===== src/rtl/systolic_operand_buf.sv =====
// systolic_operand_buf
// Double-banked operand buffer feeding one edge of the systolic MAC array. The host writes
// one LANES-wide vector per cycle into either bank. A start streams a whole bank out, either
// diagonally skewed (lane l delayed by l beats) or lane-aligned. While one bank streams, the
// other bank stays writable (ping-pong).
//
// Ports:
//   clk_i        clock, all logic on the rising edge
//   rst_i        synchronous active-high reset (memory contents are kept)
//   wr_en_i      write strobe
//   wr_bank_i    target bank of the write
//   wr_addr_i    vector index of the write
//   wr_data_i    vector to write, lane l at [l*BITS +: BITS]
//   start_i      stream request
//   rd_bank_i    bank to stream, sampled with an accepted start
//   skew_i       1 = skewed stream, 0 = aligned stream, sampled with an accepted start
//   out_data_o   streamed vector (registered), invalid lanes read as zero
//   out_valid_o  per-lane valid (registered)
//   busy_o       stream in progress, through the cycle showing the last beat
//   done_o       one-cycle pulse with the last beat
//   err_o        one-cycle pulse after a rejected start and/or rejected write
module systolic_operand_buf #(
  parameter int unsigned BITS  = 8,
  parameter int unsigned LANES = 8,
  parameter int unsigned DEPTH = 8,
  localparam int unsigned AW   = (DEPTH > 1) ? $clog2(DEPTH) : 1
) (
  input  logic                    clk_i,
  input  logic                    rst_i,
  input  logic                    wr_en_i,
  input  logic                    wr_bank_i,
  input  logic [AW-1:0]           wr_addr_i,
  input  logic [LANES*BITS-1:0]   wr_data_i,
  input  logic                    start_i,
  input  logic                    rd_bank_i,
  input  logic                    skew_i,
  output logic [LANES*BITS-1:0]   out_data_o,
  output logic [LANES-1:0]        out_valid_o,
  output logic                    busy_o,
  output logic                    done_o,
  output logic                    err_o
);

  localparam int unsigned LenSkew  = DEPTH + LANES - 1;
  localparam int unsigned LenAlign = DEPTH;
  localparam int unsigned TW       = $clog2(DEPTH + LANES);

  typedef enum logic [0:0] {StIdle, StStream} state_e;

  state_e                  state_q;
  logic [TW-1:0]           t_q;
  logic                    bank_q;
  logic                    skew_q;
  logic                    busy_q;
  logic                    done_q;
  logic                    err_q;
  logic [LANES*BITS-1:0]   out_data_q;
  logic [LANES-1:0]        out_valid_q;

  logic [LANES*BITS-1:0]   mem_q [2][DEPTH];

  // Write acceptance: address in range, and not aimed at the bank currently being streamed.
  logic addr_ok;
  logic wr_reject;
  logic wr_commit;

  if (DEPTH < (1 << AW)) begin : g_sparse_addr
    assign addr_ok = 32'(wr_addr_i) < DEPTH;
  end else begin : g_dense_addr
    assign addr_ok = 1'b1;
  end

  assign wr_reject = !addr_ok || (busy_q && (wr_bank_i == bank_q));
  assign wr_commit = wr_en_i && !wr_reject;

  always_ff @(posedge clk_i) begin
    if (wr_commit) begin
      mem_q[wr_bank_i][wr_addr_i] <= wr_data_i;
    end
  end

  // Beat t: lane l reads vector k = t - off_l, where off_l = l when skewed.
  logic [LANES*BITS-1:0] beat_data;
  logic [LANES-1:0]      beat_valid;
  int unsigned           tt;
  int unsigned           off;
  int unsigned           k;
  logic                  last_beat;

  always_comb begin
    beat_data  = '0;
    beat_valid = '0;
    tt         = 32'(t_q);
    off        = 32'd0;
    k          = 32'd0;
    for (int unsigned l = 0; l < LANES; l++) begin
      off = skew_q ? l : 32'd0;
      if (tt >= off && (tt - off) < DEPTH) begin
        k = tt - off;
        beat_data[l*BITS +: BITS] = mem_q[bank_q][k[AW-1:0]][l*BITS +: BITS];
        beat_valid[l]             = 1'b1;
      end
    end
    last_beat = skew_q ? (tt == LenSkew - 1) : (tt == LenAlign - 1);
  end

  always_ff @(posedge clk_i) begin
    if (rst_i) begin
      state_q     <= StIdle;
      t_q         <= '0;
      bank_q      <= 1'b0;
      skew_q      <= 1'b0;
      busy_q      <= 1'b0;
      done_q      <= 1'b0;
      err_q       <= 1'b0;
      out_data_q  <= '0;
      out_valid_q <= '0;
    end else begin
      // A rejected start and a rejected write on the same edge give one pulse.
      err_q       <= (start_i && busy_q) || (wr_en_i && wr_reject);
      done_q      <= 1'b0;
      out_data_q  <= '0;
      out_valid_q <= '0;
      unique case (state_q)
        StIdle: begin
          // busy_q is still high in the done cycle, so a start there is rejected.
          if (start_i && !busy_q) begin
            state_q <= StStream;
            bank_q  <= rd_bank_i;
            skew_q  <= skew_i;
            t_q     <= '0;
            busy_q  <= 1'b1;
          end else begin
            busy_q  <= 1'b0;
          end
        end
        StStream: begin
          out_data_q  <= beat_data;
          out_valid_q <= beat_valid;
          t_q         <= t_q + TW'(1);
          if (last_beat) begin
            state_q <= StIdle;
            done_q  <= 1'b1;
          end
        end
        default: state_q <= StIdle;
      endcase
    end
  end

  assign out_data_o  = out_data_q;
  assign out_valid_o = out_valid_q;
  assign busy_o      = busy_q;
  assign done_o      = done_q;
  assign err_o       = err_q;

endmodule

===== config.mk =====
export PLATFORM = ihp-sg13g2
export DESIGN_NAME = systolic_operand_buf
export DESIGN_NICKNAME = d
export VERILOG_FILES = /design/src/rtl/systolic_operand_buf.sv
export SDC_FILE = /design/constraint.sdc
export NUM_CORES = 1
export LEC_CHECK = 0
export ABC_AREA = 1
export BUFFER_PORTS_ARGS = -buffer_cell sg13g2_buf_2
export CAP_MARGIN = 5
export CORE_UTILIZATION = 61
export CTS_BUF_LIST = sg13g2_buf_4 sg13g2_buf_8 sg13g2_buf_16
export CTS_CLUSTER_SIZE = 6
export DETAILED_ROUTE_END_ITERATION = 8
export HOLD_SLACK_MARGIN = 0.06
export PLACE_DENSITY = 0.84
export SLEW_MARGIN = 5
export SYNTH_ARGS = -nofsm -noshare
export SYNTH_HDL_FRONTEND = slang
export SYNTH_SLANG_ARGS = --single-unit
export TNS_END_PERCENT = 5

===== constraint.sdc =====
create_clock -name clk_i -period 1.9 [get_ports clk_i]
set_input_delay 0.57 -clock clk_i [delete_from_list [all_inputs] [get_ports clk_i]]
set_output_delay 0.57 -clock clk_i [all_outputs]
set_load 0.1 [all_outputs]

After elaboration in Yosys (flattened, before gate mapping):

Memory sizes are Yosys's and may differ from the RTL's. A register that Yosys moved wholly into a read port is not among the register bits.
Cells that the tools add are included.
Widths: inputs -> output; s select.

* RAM bits: 1024
* input bits: 74
* output and inout bits: 75
* register bits after elaboration: 82
* memories: 1

* bitwise gates (word level): 18
* muxes and demuxes: 52
* $add $sub $neg: 8
* reduce and logical (&&, ||, !) cells: 27
* eq/ne operators: 4
* order comparisons: 26

Memory list
* mem_q: depth 2, bits a word 512, rd ports 1, clocked after Yosys merged registers in 1, wr ports 1, line 60 `logic [LANES*BITS-1:0] mem_q [2][DEPTH];`

Operator list (number)
* $bmux 64 s3: 8
* $mux 512: 1
* $lt 32x4->1 const B: 7
* $demux 64 s3: 1
* $mux 64: 3
* $mux 56: 2
* $mux 48: 2
* $mux 40: 2
* $mux 32: 2
* $mux 24: 2
* $ge 4x4->1 const B: 9
* $not 3->4: 9
* $mux 16: 2
* $reduce_or 3->1: 8
* $sub 4x3->5: 4
* $ge 4x3->1: 4
* $mux 1: 16
* $mux 8: 2
* $logic_and 1x1->1: 14
* $mux 3: 4
* $sub 4x2->5: 2
* $not 1->1: 9
* $ge 4x2->1: 2
* $pmux 4 s2: 1
* other kinds (17): 19

Logic depth before layout (Yosys ltp):

Gate-level depths: netlist of the first run.

* depth in word-level cells: 6
* mapped depth: 14
* gate-level depth less buffers: 11

Worst setup path after synthesis of the first run:

Ideal clock, no wire load.

* kind: in2reg
* start point: in wr_bank_i
* end point: mem mem_q[0][195] (netlist bit)
* path slack: 0.347 ns
* library setup time: 0.128 ns
* stages: 10
* required time: 1.772 ns
* arrival: 1.424 ns
* cells stage by stage: buf_8 > xnor2_1 > a21oi_2 > nand2b_2 > nor3_2 > nand2_1 > buf_4 > buf_8 > buf_8 > o21ai_1

* longest elaborated chain between the ends: 6

RTL lines
* start, declared: line 31 `input logic wr_bank_i,`
* $eq 1x1->1: line 73 `assign wr_reject = !addr_ok || (busy_q && (wr_bank_i == bank_q));`
* $logic_and 1x1->1: line 73
* $logic_not 1->1: line 74 `assign wr_commit = wr_en_i && !wr_reject;`
* $logic_and 1x1->1: line 74
* $mux 1: line 77 `if (wr_commit) begin`
* $mux 512 (implied by the code): line 78 `mem_q[wr_bank_i][wr_addr_i] <= wr_data_i;`
* end, declared: line 60

Several ways; a longest one is shown, not always the timed one.

Final worst setup path of the first run:

* start point: in wr_bank_i
* end point: mem mem_q[1][250] (netlist bit)

The elaborated chain is that of the path after synthesis.

==> impl_metrics.ini, run 1 <==
[pwr]
vdd_drop_max_mv = 24.93
switching_share_pct = 20.17
powerDensity_nw_per_um2 = 638.1
clkPwrFrac_pct = 35.5
internal_power_uw = 59630
p_sw_uw = 15070
seqPwrFrac_pct = 53.5
leakagePower_uw = 3.531
pwr-share-comb_pct = 11.0

[drt]
routedWlPerCell_um = 28.49
postRouteAntennaNets = 0
drt_wl_total_um = 217000
drt-initial-drc-count = 4110
vias = 47219
viasPerCell = 6.199
dr.pass1.iters = 5
route.detailed.drc = 0

[timing]
fanout_violations = 1
post-route-period-util_pct = 92.80
setup_viol = 0
max_slew_margin_pct = 86.25
timing.hold.ws_ns = 0.2834
min_period_ns = 1.763
final.setup_skew_ns = 0.008959
drv_slew = 0
fmax_mhz = 567.2
tightest_slew_ns = 0.3448
hold_viol = 0
rsz0062_at_grt = no
fin_ws_ns = 0.1369

[floorplan]
die-width_um = 434.2
start_util_pct = 61.41
core_um2 = 158300
row_count = 105
die_h_um = 434.2
tap_cells = 0
die_area_um2 = 188500
io_pins = 149

[flow_run]
cap_viol_max_count = 0

[grt]
grt_pass1_vias = 45107
grt_pass1_wl_um = 328400
grt_max_degree = 17
gr-total-overflow = 0
grtUsageTotal_pct = 14.51
antenna_found_initial = 0

[finish]
final_cell_mix = 1344 x nand2_1, 1322 x o21ai_1, 1107 x tiehi, 1106 x dfrbpq_1, 626 x buf_1
antennaDiodeCount = 0
layout.nets = 7685
final_layout_size_suffix_gt1_share_pct = 9.256
mostFrequentLayoutCell = nand2_1
areaGrowthSynthToFinish_pct = 20.41

[synthesis]
synth_warnings = 1
netlist_area_um2 = 97220
synth.distinct_cells = 35
synth_area_leaders = dfrbpq_1 56%, o21ai_1 12%, nand2_1 10%
synth_mux_area_share_pct = 0.2426
yosysTopAreaCell = dfrbpq_1
synth_area_per_cell_um2 = 16.92
yosys.area_share.simple_pct = 17.01
ys_ff_latch = 1107
synthesis.instances = 5745
synthXorXnorAreaFrac_pct = 0.1493
synth_compound_area_share_pct = 16.20
synth_top_area_share_pct = 55.78
ys_seq_area_share_pct = 55.78
synth_comb_area_leader = simple AND/OR/NAND/NOR gates

[setup_path]
crit_required_ns = 2.19
arrival_ns = 2.06
crit_type = input port to flop
start_kind = input port
cp_max_fo = 8
end_kind = flop

[cts]
root_buffer = buf_16
clk_pin_slew_ns = 0.02
cts_max_path_buffers = 4
cts_sinks = 1107
postCtsHoldBufs = 0
cts_tree = done
htreeDepth = 5
cts_buffers = 234
clock_latency_ns = 0.42

[place]
gp_congestion = 0.4954
dpl.hpwl_um = 153300
pre_cts_slack_ns = -0.5631
io_buffers = 148

[hold_path]
hold_class = flop to flop

[outcome]
violations = fanout limit
outcome = finished, violations left
-- critical path, cell delays in order --
cell      delay [ns]
buf_2           0.11
xnor2_1         0.16
a21oi_2         0.12
nand2b_2        0.12
nor3_2          0.13
nand2_1         0.11
buf_8           0.13
buf_8           0.09
buf_1           0.21
buf_2           0.19
nand2_1         0.07
o21ai_1         0.05
-- power by group through the flow --
stage | combinational, uW | sequential [uW] | clock, uW
after CTS | 7990 | 39900 | 26400
after global placement | 7270 | 39900 | 0
after detailed placement | 7710 | 40100 | 0
final | 8210 | 40000 | 26500
after global routing | 9100 | 40300 | 27300
after floorplan | 5880 | 39700 | 0
-- routing by layer --
layer   vias up  part of all wire [%]  routed length, um  global-route usage, %
Metal5        -                 0.085                185                      0
Metal2    21846                    50             108300                  36.76
Metal1    22642                     -                  -                      -
Metal4       35                   9.0              19460                  1.404
Metal3     2696                    41              89120                  21.45
-- registers in the layout (all words and copies together), names as in the netlist, named ones only --
signal and flops:
t_q 4, out_valid_o 8, state_q 1, busy_o 1, bank_q 1, err_o 1
mem_q 1024, done_o 1, skew_q 1, out_data_o 64
-- area by class of cell --
type                       count  area [um2]
fill                        6276       41250
inverter                     294        1669
multi-input combinational   3821       32670
tie                         1107        8034
clock buffer                 242       10960
sequential                  1107       54230
timing repair buffer        1046        9498
-- cells in the mapped netlist, drive strengths merged --
master and n:
buf 522, tiehi 1, nor3 20, inv 294, and3 5, nand2b 198
o21ai 1322, nand3b 3, a221oi 20, xnor2 9, and2 9, a21o 13
nor2b 28, mux2 13, nand3 389, nand2 1349, a22oi 35, nand4 11
xor2 1, nor2 73, a21oi 321, dfrbpq 1107, and4 2
-- worst paths after layout --
| check | from | endpoint | slack (ns) | cells past startpoint |
|---|---|---|---|---|
| worst max-delay path | wr_bank_i | mem_q[1][250] | 0.14 | 12 |
| worst min-delay path | mem_q[1][27] | mem_q[1][27] | 0.28 | 2 |
| worst max register to register | t_q[0] | out_data_o[49] | 0.14 | 8 |
| worst min register to register | mem_q[1][27] | mem_q[1][27] | 0.28 | 2 |
-- stage by stage --
stage	setup TNS, ns	area [um2]	instances	utilization [%]	total power (uW)
finish	0	117100	7617	73.94	74700
global placement	0	106000	7370	66.98	47170
floorplan	0	105200	6851	-	45530
detailed placement	-13.29	106100	7373	67.00	47760
CTS	0	117000	7614	73.91	74340
global route	0	117100	7617	73.94	76690
-- kinds of logic after synthesis --
| group | count (synthesis) |
|---|---|
| AOI/OAI and AO/OA | 1711 |
| xor gates and xnor gates | 10 |
| DFF | 1107 |
| muxes | 13 |
| and+or+nand+nor | 2087 |
| buffers and inverters | 816 |
| other | 1 |
-- timing repair --
item,in CTS,in global routing
endpoints found under the setup margin,11,29
pin swaps,0,2
setup buffers,0,3
gates resized for setup,2,7
Note: power is estimated with default switching activity, not from simulation.
==> run 2, diff against run 1 <==
Settings changed: CORE_UTILIZATION 61 to 56, CTS_BUF_LIST sg13g2_buf_4 sg13g2_buf_8 sg13g2_buf_16 to sg13g2_buf_8, PLACE_DENSITY 0.84 to 0.81.
Clock period 1.9 ns to 1.5 ns, I/O delays scaled along.
==> impl_metrics.ini, run 2 (synthesis gave the netlist of run 1 again) <==
[place]
io_buffers = 148
pre_cts_slack_ns = -0.3616
dp_cells = 7467
dpl.hpwl_um = 153300
gp_congestion = 0.4792

[timing]
min_period_ns = 1.459
rsz0062_at_grt = yes
post-route-period-util_pct = 97.25
max_slew_margin_pct = 88.20
timing.hold.ws_ns = 0.1899
tightest_slew_ns = 0.2959
fin_setup_tns_ns = 0
final.setup_skew_ns = 0.01481
fanout_violations = 1
setup_viol = 0
drv_slew = 0
fin_ws_ns = 0.04127
hold_viol = 0
fmax_mhz = 685.5

[setup_path]
crit_required_ns = 1.82
start_kind = flop
cp_top_family = simple AND/OR/NAND/NOR gates
cp_max_fo = 7
end_kind = flop
crit_path_cell_trace = xnor2_1 > buf_8 > nand2_2 > nand2_2 > buf_4 > buf_2 > nand2_1 > nand3_1 > nand3_1 > nand3_1 > nand2_2 > nor2_2
cp.buffers_inverters = 3
cpPeakStageDelay_ns = 0.22
slowest_stage = dfrbpq_2
crit_type = flop to flop
arrival_ns = 1.78

[cts]
cts_max_path_buffers = 4
cts_buffers = 234
clock_latency_ns = 0.47
cts_sinks = 1107
cts_tree = done
clk_pin_slew_ns = 0.03
htreeDepth = 5
root_buffer = buf_8

[finish]
fillers = 7822
areaGrowthSynthToFinish_pct = 20.74
max_flop_register = mem_q
largest_reg_flops = 1024
regArea_um2 = 54240
final_cell_mix = 1336 x nand2_1, 1322 x o21ai_1, 1107 x tiehi, 1104 x dfrbpq_1, 468 x buf_8
final_core_util_pct = 68.46
antennaDiodeCount = 0
fin_cells = 7738
layout.nets = 7805
multi_input_area_um2 = 32850
mostFrequentLayoutCell = nand2_1
final_layout_size_suffix_gt1_share_pct = 13.97

[grt]
grt_util_metal3_pct = 18.91
grt_pass1_vias = 44305
use_metal4_pct = 0.8048
antenna_found_initial = 3
grt_pass1_wl_um = 313700
grtUsageTotal_pct = 12.70
grt_max_degree = 17
gr-total-overflow = 0
metal2_usage_pct = 32.40
grt_busiest_layer = Metal2

[drt]
viasPerCell = 5.938
route.metal4.wl_um = 14460
drt_wl_total_um = 205600
wl_metal2_um = 106900
routedWlPerCell_um = 26.57
metal3_length_um = 84090
postRouteAntennaNets = 0
dr.pass1.iters = 5
vias = 45948
drt-initial-drc-count = 3439
route.detailed.drc = 0

[floorplan]
die_area_um2 = 204000
die-width_um = 451.7
tap_cells = 0
core_um2 = 171500
start_util_pct = 56.70
row_count = 109
die_h_um = 451.7
io_pins = 149

[hold_path]
hold_class = input port to flop

[pwr]
vdd_drop_max_mv = 32.86
powerDensity_nw_per_um2 = 693.0
leakagePower_uw = 4.218

[outcome]
violations = fanout limit
outcome = finished, violations left

[flow_run]
cap_viol_max_count = 0
run 2: changes by cell type in the layout (fill, tap and decap cells not counted), moves of 24 or more:
cell     previous run  this run
buf_1             626       409
a21oi_1           319       295
buf_16            243        23
a21oi_2             2        26
buf_4              85       171
buf_2             291       336
buf_8              43       468
run 2: layout make-up:
cell class,count,area share [%]
sequential,1107,46.21
multi-input combinational,3821,27.98
clock inverter,2,0.01082
inverter,294,1.424
timing repair buffer,1166,12.69
tie,1107,6.845
clock buffer,241,4.843
run 2: worst min-delay path, cell delays in order:
cell and delay [ns]:
buf_2 0.06, inv_1 0.05, o21ai_1 0.06
run 2: layer usage:
layer	vias up	share of wire [%]
Metal1	22885	-
Metal2	21001	52
Metal5	-	0.069
Metal3	2045	41
Metal4	17	7.0
run 2: final timing paths:
check / from / slack [ns] / endpoint / cells after the start
hold reg to reg: mem_q[0][214] / 0.29 / mem_q[0][214] / 2
setup reg to reg: skew_q / 0.04 / out_data_o[25] / 12
hold / removal: wr_data_i[12] / 0.19 / mem_q[1][332] / 3
setup / recovery: skew_q / 0.04 / out_data_o[25] / 12
run 2: report_power, final:
part	internal, uW	total (uW)	switching [uW]
clock	11800	19900	8070
combinational	4700	11000	6340
sequential	48200	50400	2260
total	64700	81300	16700
run 2: per-stage QoR:
stage / instance area, um2 / total power, uW
6_report: 117400 / 81350
5_1_grt: 117400 / 84080
4_1_cts: 116700 / 80890
3_5_place_dp: 110900 / 61140
3_3_place_gp: 110800 / 60410
2_1_floorplan: 105200 / 57670
run 2: repair_timing:
action | CTS | global route
gates cloned | 0 | 0
setup buffers | 6 | 22
pin swaps | 4 | 34
setup endpoints to repair | 48 | 84
hold buffers | 0 | 0
resized for setup | 25 | 99
==> run 3, diff against run 2 <==
Settings changed: ABC_AREA 1 to not set, CORE_MARGIN set to 22.
==> impl_metrics.ini, run 3 <==
[flow_run]
cap_viol_max_count = 0

[grt]
grt_max_degree = 17
grt_pass1_wl_um = 276800
gr-total-overflow = 0
grt_pass1_vias = 36354
antenna_found_initial = 1
grtUsageTotal_pct = 11.13

[cts]
clock_latency_ns = 0.47
cts_sinks = 1107
root_buffer = buf_8
cts_tree = done
htreeDepth = 5
clk_pin_slew_ns = 0.03
cts_max_path_buffers = 4
cts_buffers = 234
postCtsHoldBufs = 0

[floorplan]
die_area_um2 = 210800
die-width_um = 459.2
io_pins = 149
core_um2 = 170900
row_count = 109
tap_cells = 0
die_h_um = 459.2
start_util_pct = 56.49

[timing]
fmax_mhz = 650.8
max_slew_margin_pct = 85.80
drv_slew = 0
fin_ws_ns = -0.03648
min_period_ns = 1.536
post-route-period-util_pct = 102.4
rsz0062_at_grt = yes
hold_viol = 0
setup_viol = 21
fanout_violations = 1
final.setup_skew_ns = 0.01925
tightest_slew_ns = 0.3560

[setup_path]
slowest_stage = a221oi_1
cp.buffers_inverters = 3
crit_required_ns = 1.83
cp_max_fo = 8
cp_top_family = simple AND/OR/NAND/NOR gates
ff2ff_path_depth = 9
start_kind = flop
crit_type = flop to flop
reg2reg_to = out_data_o[43]
r2r_start = t_q[0]
crit_path_cell_trace = buf_8 > or3_1 > mux2_1 > nand3b_1 > buf_8 > buf_1 > a221oi_1 > a22oi_1 > nand2_1
arrival_ns = 1.87
cpPeakStageDelay_ns = 0.23
cp_common_cell = buf_8
end_kind = flop
r2r_slack_ns = -0.04

[pwr]
leakagePower_uw = 4.322
powerDensity_nw_per_um2 = 692.9
vdd_drop_max_mv = 11.02
power.total_uw = 81820

[synthesis]
netlist_area_um2 = 96520
ys_seq_area_share_pct = 56.19
synthesis.instances = 3877
ys_ff_latch = 1107
yosysTopAreaCell = dfrbpq_1
ys.flop_type = dfrbpq_1
synth.distinct_cells = 36
yosys-top-cells-count = 1156 x mux2_1, 1107 x dfrbpq_1, 172 x mux4_1
synth_area_leaders = dfrbpq_1 56%, mux2_1 22%, mux4_1 6.8%
synth.most_common_cell = mux2_1
synth_warnings = 1
synth_top_area_share_pct = 56.19
synth_area_per_cell_um2 = 24.90

[outcome]
violations = fanout limit, setup timing
outcome = finished, violations left

[place]
gp_congestion = 0.4841
io_buffers = 148
dpl.hpwl_um = 138200

[finish]
final_core_util_pct = 69.11
areaGrowthSynthToFinish_pct = 22.34
max_flop_register = mem_q
mostFrequentLayoutCell = mux2_1
final_cell_mix = 1155 x mux2_1, 1107 x tiehi, 1103 x dfrbpq_1, 431 x buf_8, 320 x buf_1
antennaDiodeCount = 0
final_layout_size_suffix_gt1_share_pct = 15.53
fillers = 6985
layout.nets = 5767
largest_reg_flops = 1024

[drt]
drt-initial-drc-count = 1962
routedWlPerCell_um = 32.36
dr.pass1.iters = 5
postRouteAntennaNets = 0
drt_wl_total_um = 184500
viasPerCell = 6.007
top_layer = Metal5
route.detailed.drc = 0
vias = 34238
route.metal4.wl_um = 4997
wl_metal2_um = 98980
metal3_length_um = 80460

[hold_path]
hold_class = input port to flop
holdPathEnd = err_o
hold_depth = 3
hp-start = start_i
[run 3: changes by cell type in the layout (fill, tap and decap cells not counted), moves of 89 or more]
cell      before   now
nand3_1      389    32
buf_1        409   320
mux2_1        13  1155
mux4_1         0   172
nand2_1     1336   104
o21ai_1     1322   130
a22oi_1       35   125
nand2b_1     197    53
inv_1        278    51
buf_4        171    79
a21oi_1      295   130
[run 3: worst max path at each step]
stage / from / endpoint / slack, ns / cells after the start
2_1_floorplan: wr_bank_i / mem_q[1][397] / -0.11 / 10
3_3_place_gp: wr_bank_i / mem_q[1][466] / -0.35 / 9
3_5_place_dp: wr_bank_i / mem_q[1][497] / -0.38 / 9
4_1_cts: bank_q / mem_q[1][497] / -0.03 / 8
5_1_grt: bank_q / mem_q[1][502] / -0.12 / 8
6_report: t_q[0] / out_data_o[43] / -0.04 / 9
[run 3: power breakdown]
part / total (uW) / switching (uW) / internal (uW)
clock network: 19800 / 7990 / 11800
registers: 51300 / 2590 / 48700
logic: 10700 / 4220 / 6500
[run 3: layout make-up]
cell class              count  area [um2]  share of cell area (%)
flip-flops and latches   1107       54240                   45.93
tie cells                1107        8034                   6.804
inverters                  52       286.7                  0.2428
repair buffers            920       13280                   11.24
multi-input cells        2271       36550                   30.95
clock buffers             241        5685                   4.814
clock inverters             2       12.70                 0.01076
[run 3: stage by stage]
stage,std cells,setup TNS [ns],worst slack (ns),hold slack (ns),instance area (um2)
3_5_place_dp,5437,-283.11,-0.3802,0.3076,110900
3_3_place_gp,5435,-267.73,-0.3542,0.2915,110800
4_1_cts,5690,-0.3525,-0.03065,0.09611,116900
2_1_floorplan,4983,-35.93,-0.1060,0.2795,104700
5_1_grt,5700,-33.24,-0.1221,0.08030,118100
6_report,5700,-0.1830,-0.03648,0.1728,118100
[run 3: worst reg2reg max path, stage by stage (launching register included)]
cell      delay, ns
dfrbpq_2       0.22
buf_8          0.10
or3_1          0.16
mux2_1         0.13
nand3b_1       0.16
buf_8          0.13
buf_1          0.08
a221oi_1       0.23
a22oi_1        0.13
nand2_1        0.09
[run 3: logic make-up (layout without fill, tap and decap cells)]
kind of cell | count (synthesis) | after routing | synth area share [%]
compound gates | 437 | 437 | 4.599
mux | 1328 | 1328 | 28.52
simple gates | 485 | 485 | 4.279
other cells | 1 | 1107 | 0.007520
xor+xnor | 21 | 21 | 0.3158
buf+inv | 498 | 1215 | 6.089
flops | 1107 | 1107 | 56.19
[run 3: metal layers]
metal   vias to the layer above  track usage (%)
Metal4                        2           0.1744
Metal3                      794            17.79
Metal1                    17554                -
Metal2                    15888            27.51
Metal5                        -                0
[run 3: timing repair]
action	CTS	global route
pin swaps	13	31
gates resized for setup	46	120
endpoints found under the setup margin	626	926
setup buffers	10	12
endpoints found under the hold margin	0	0
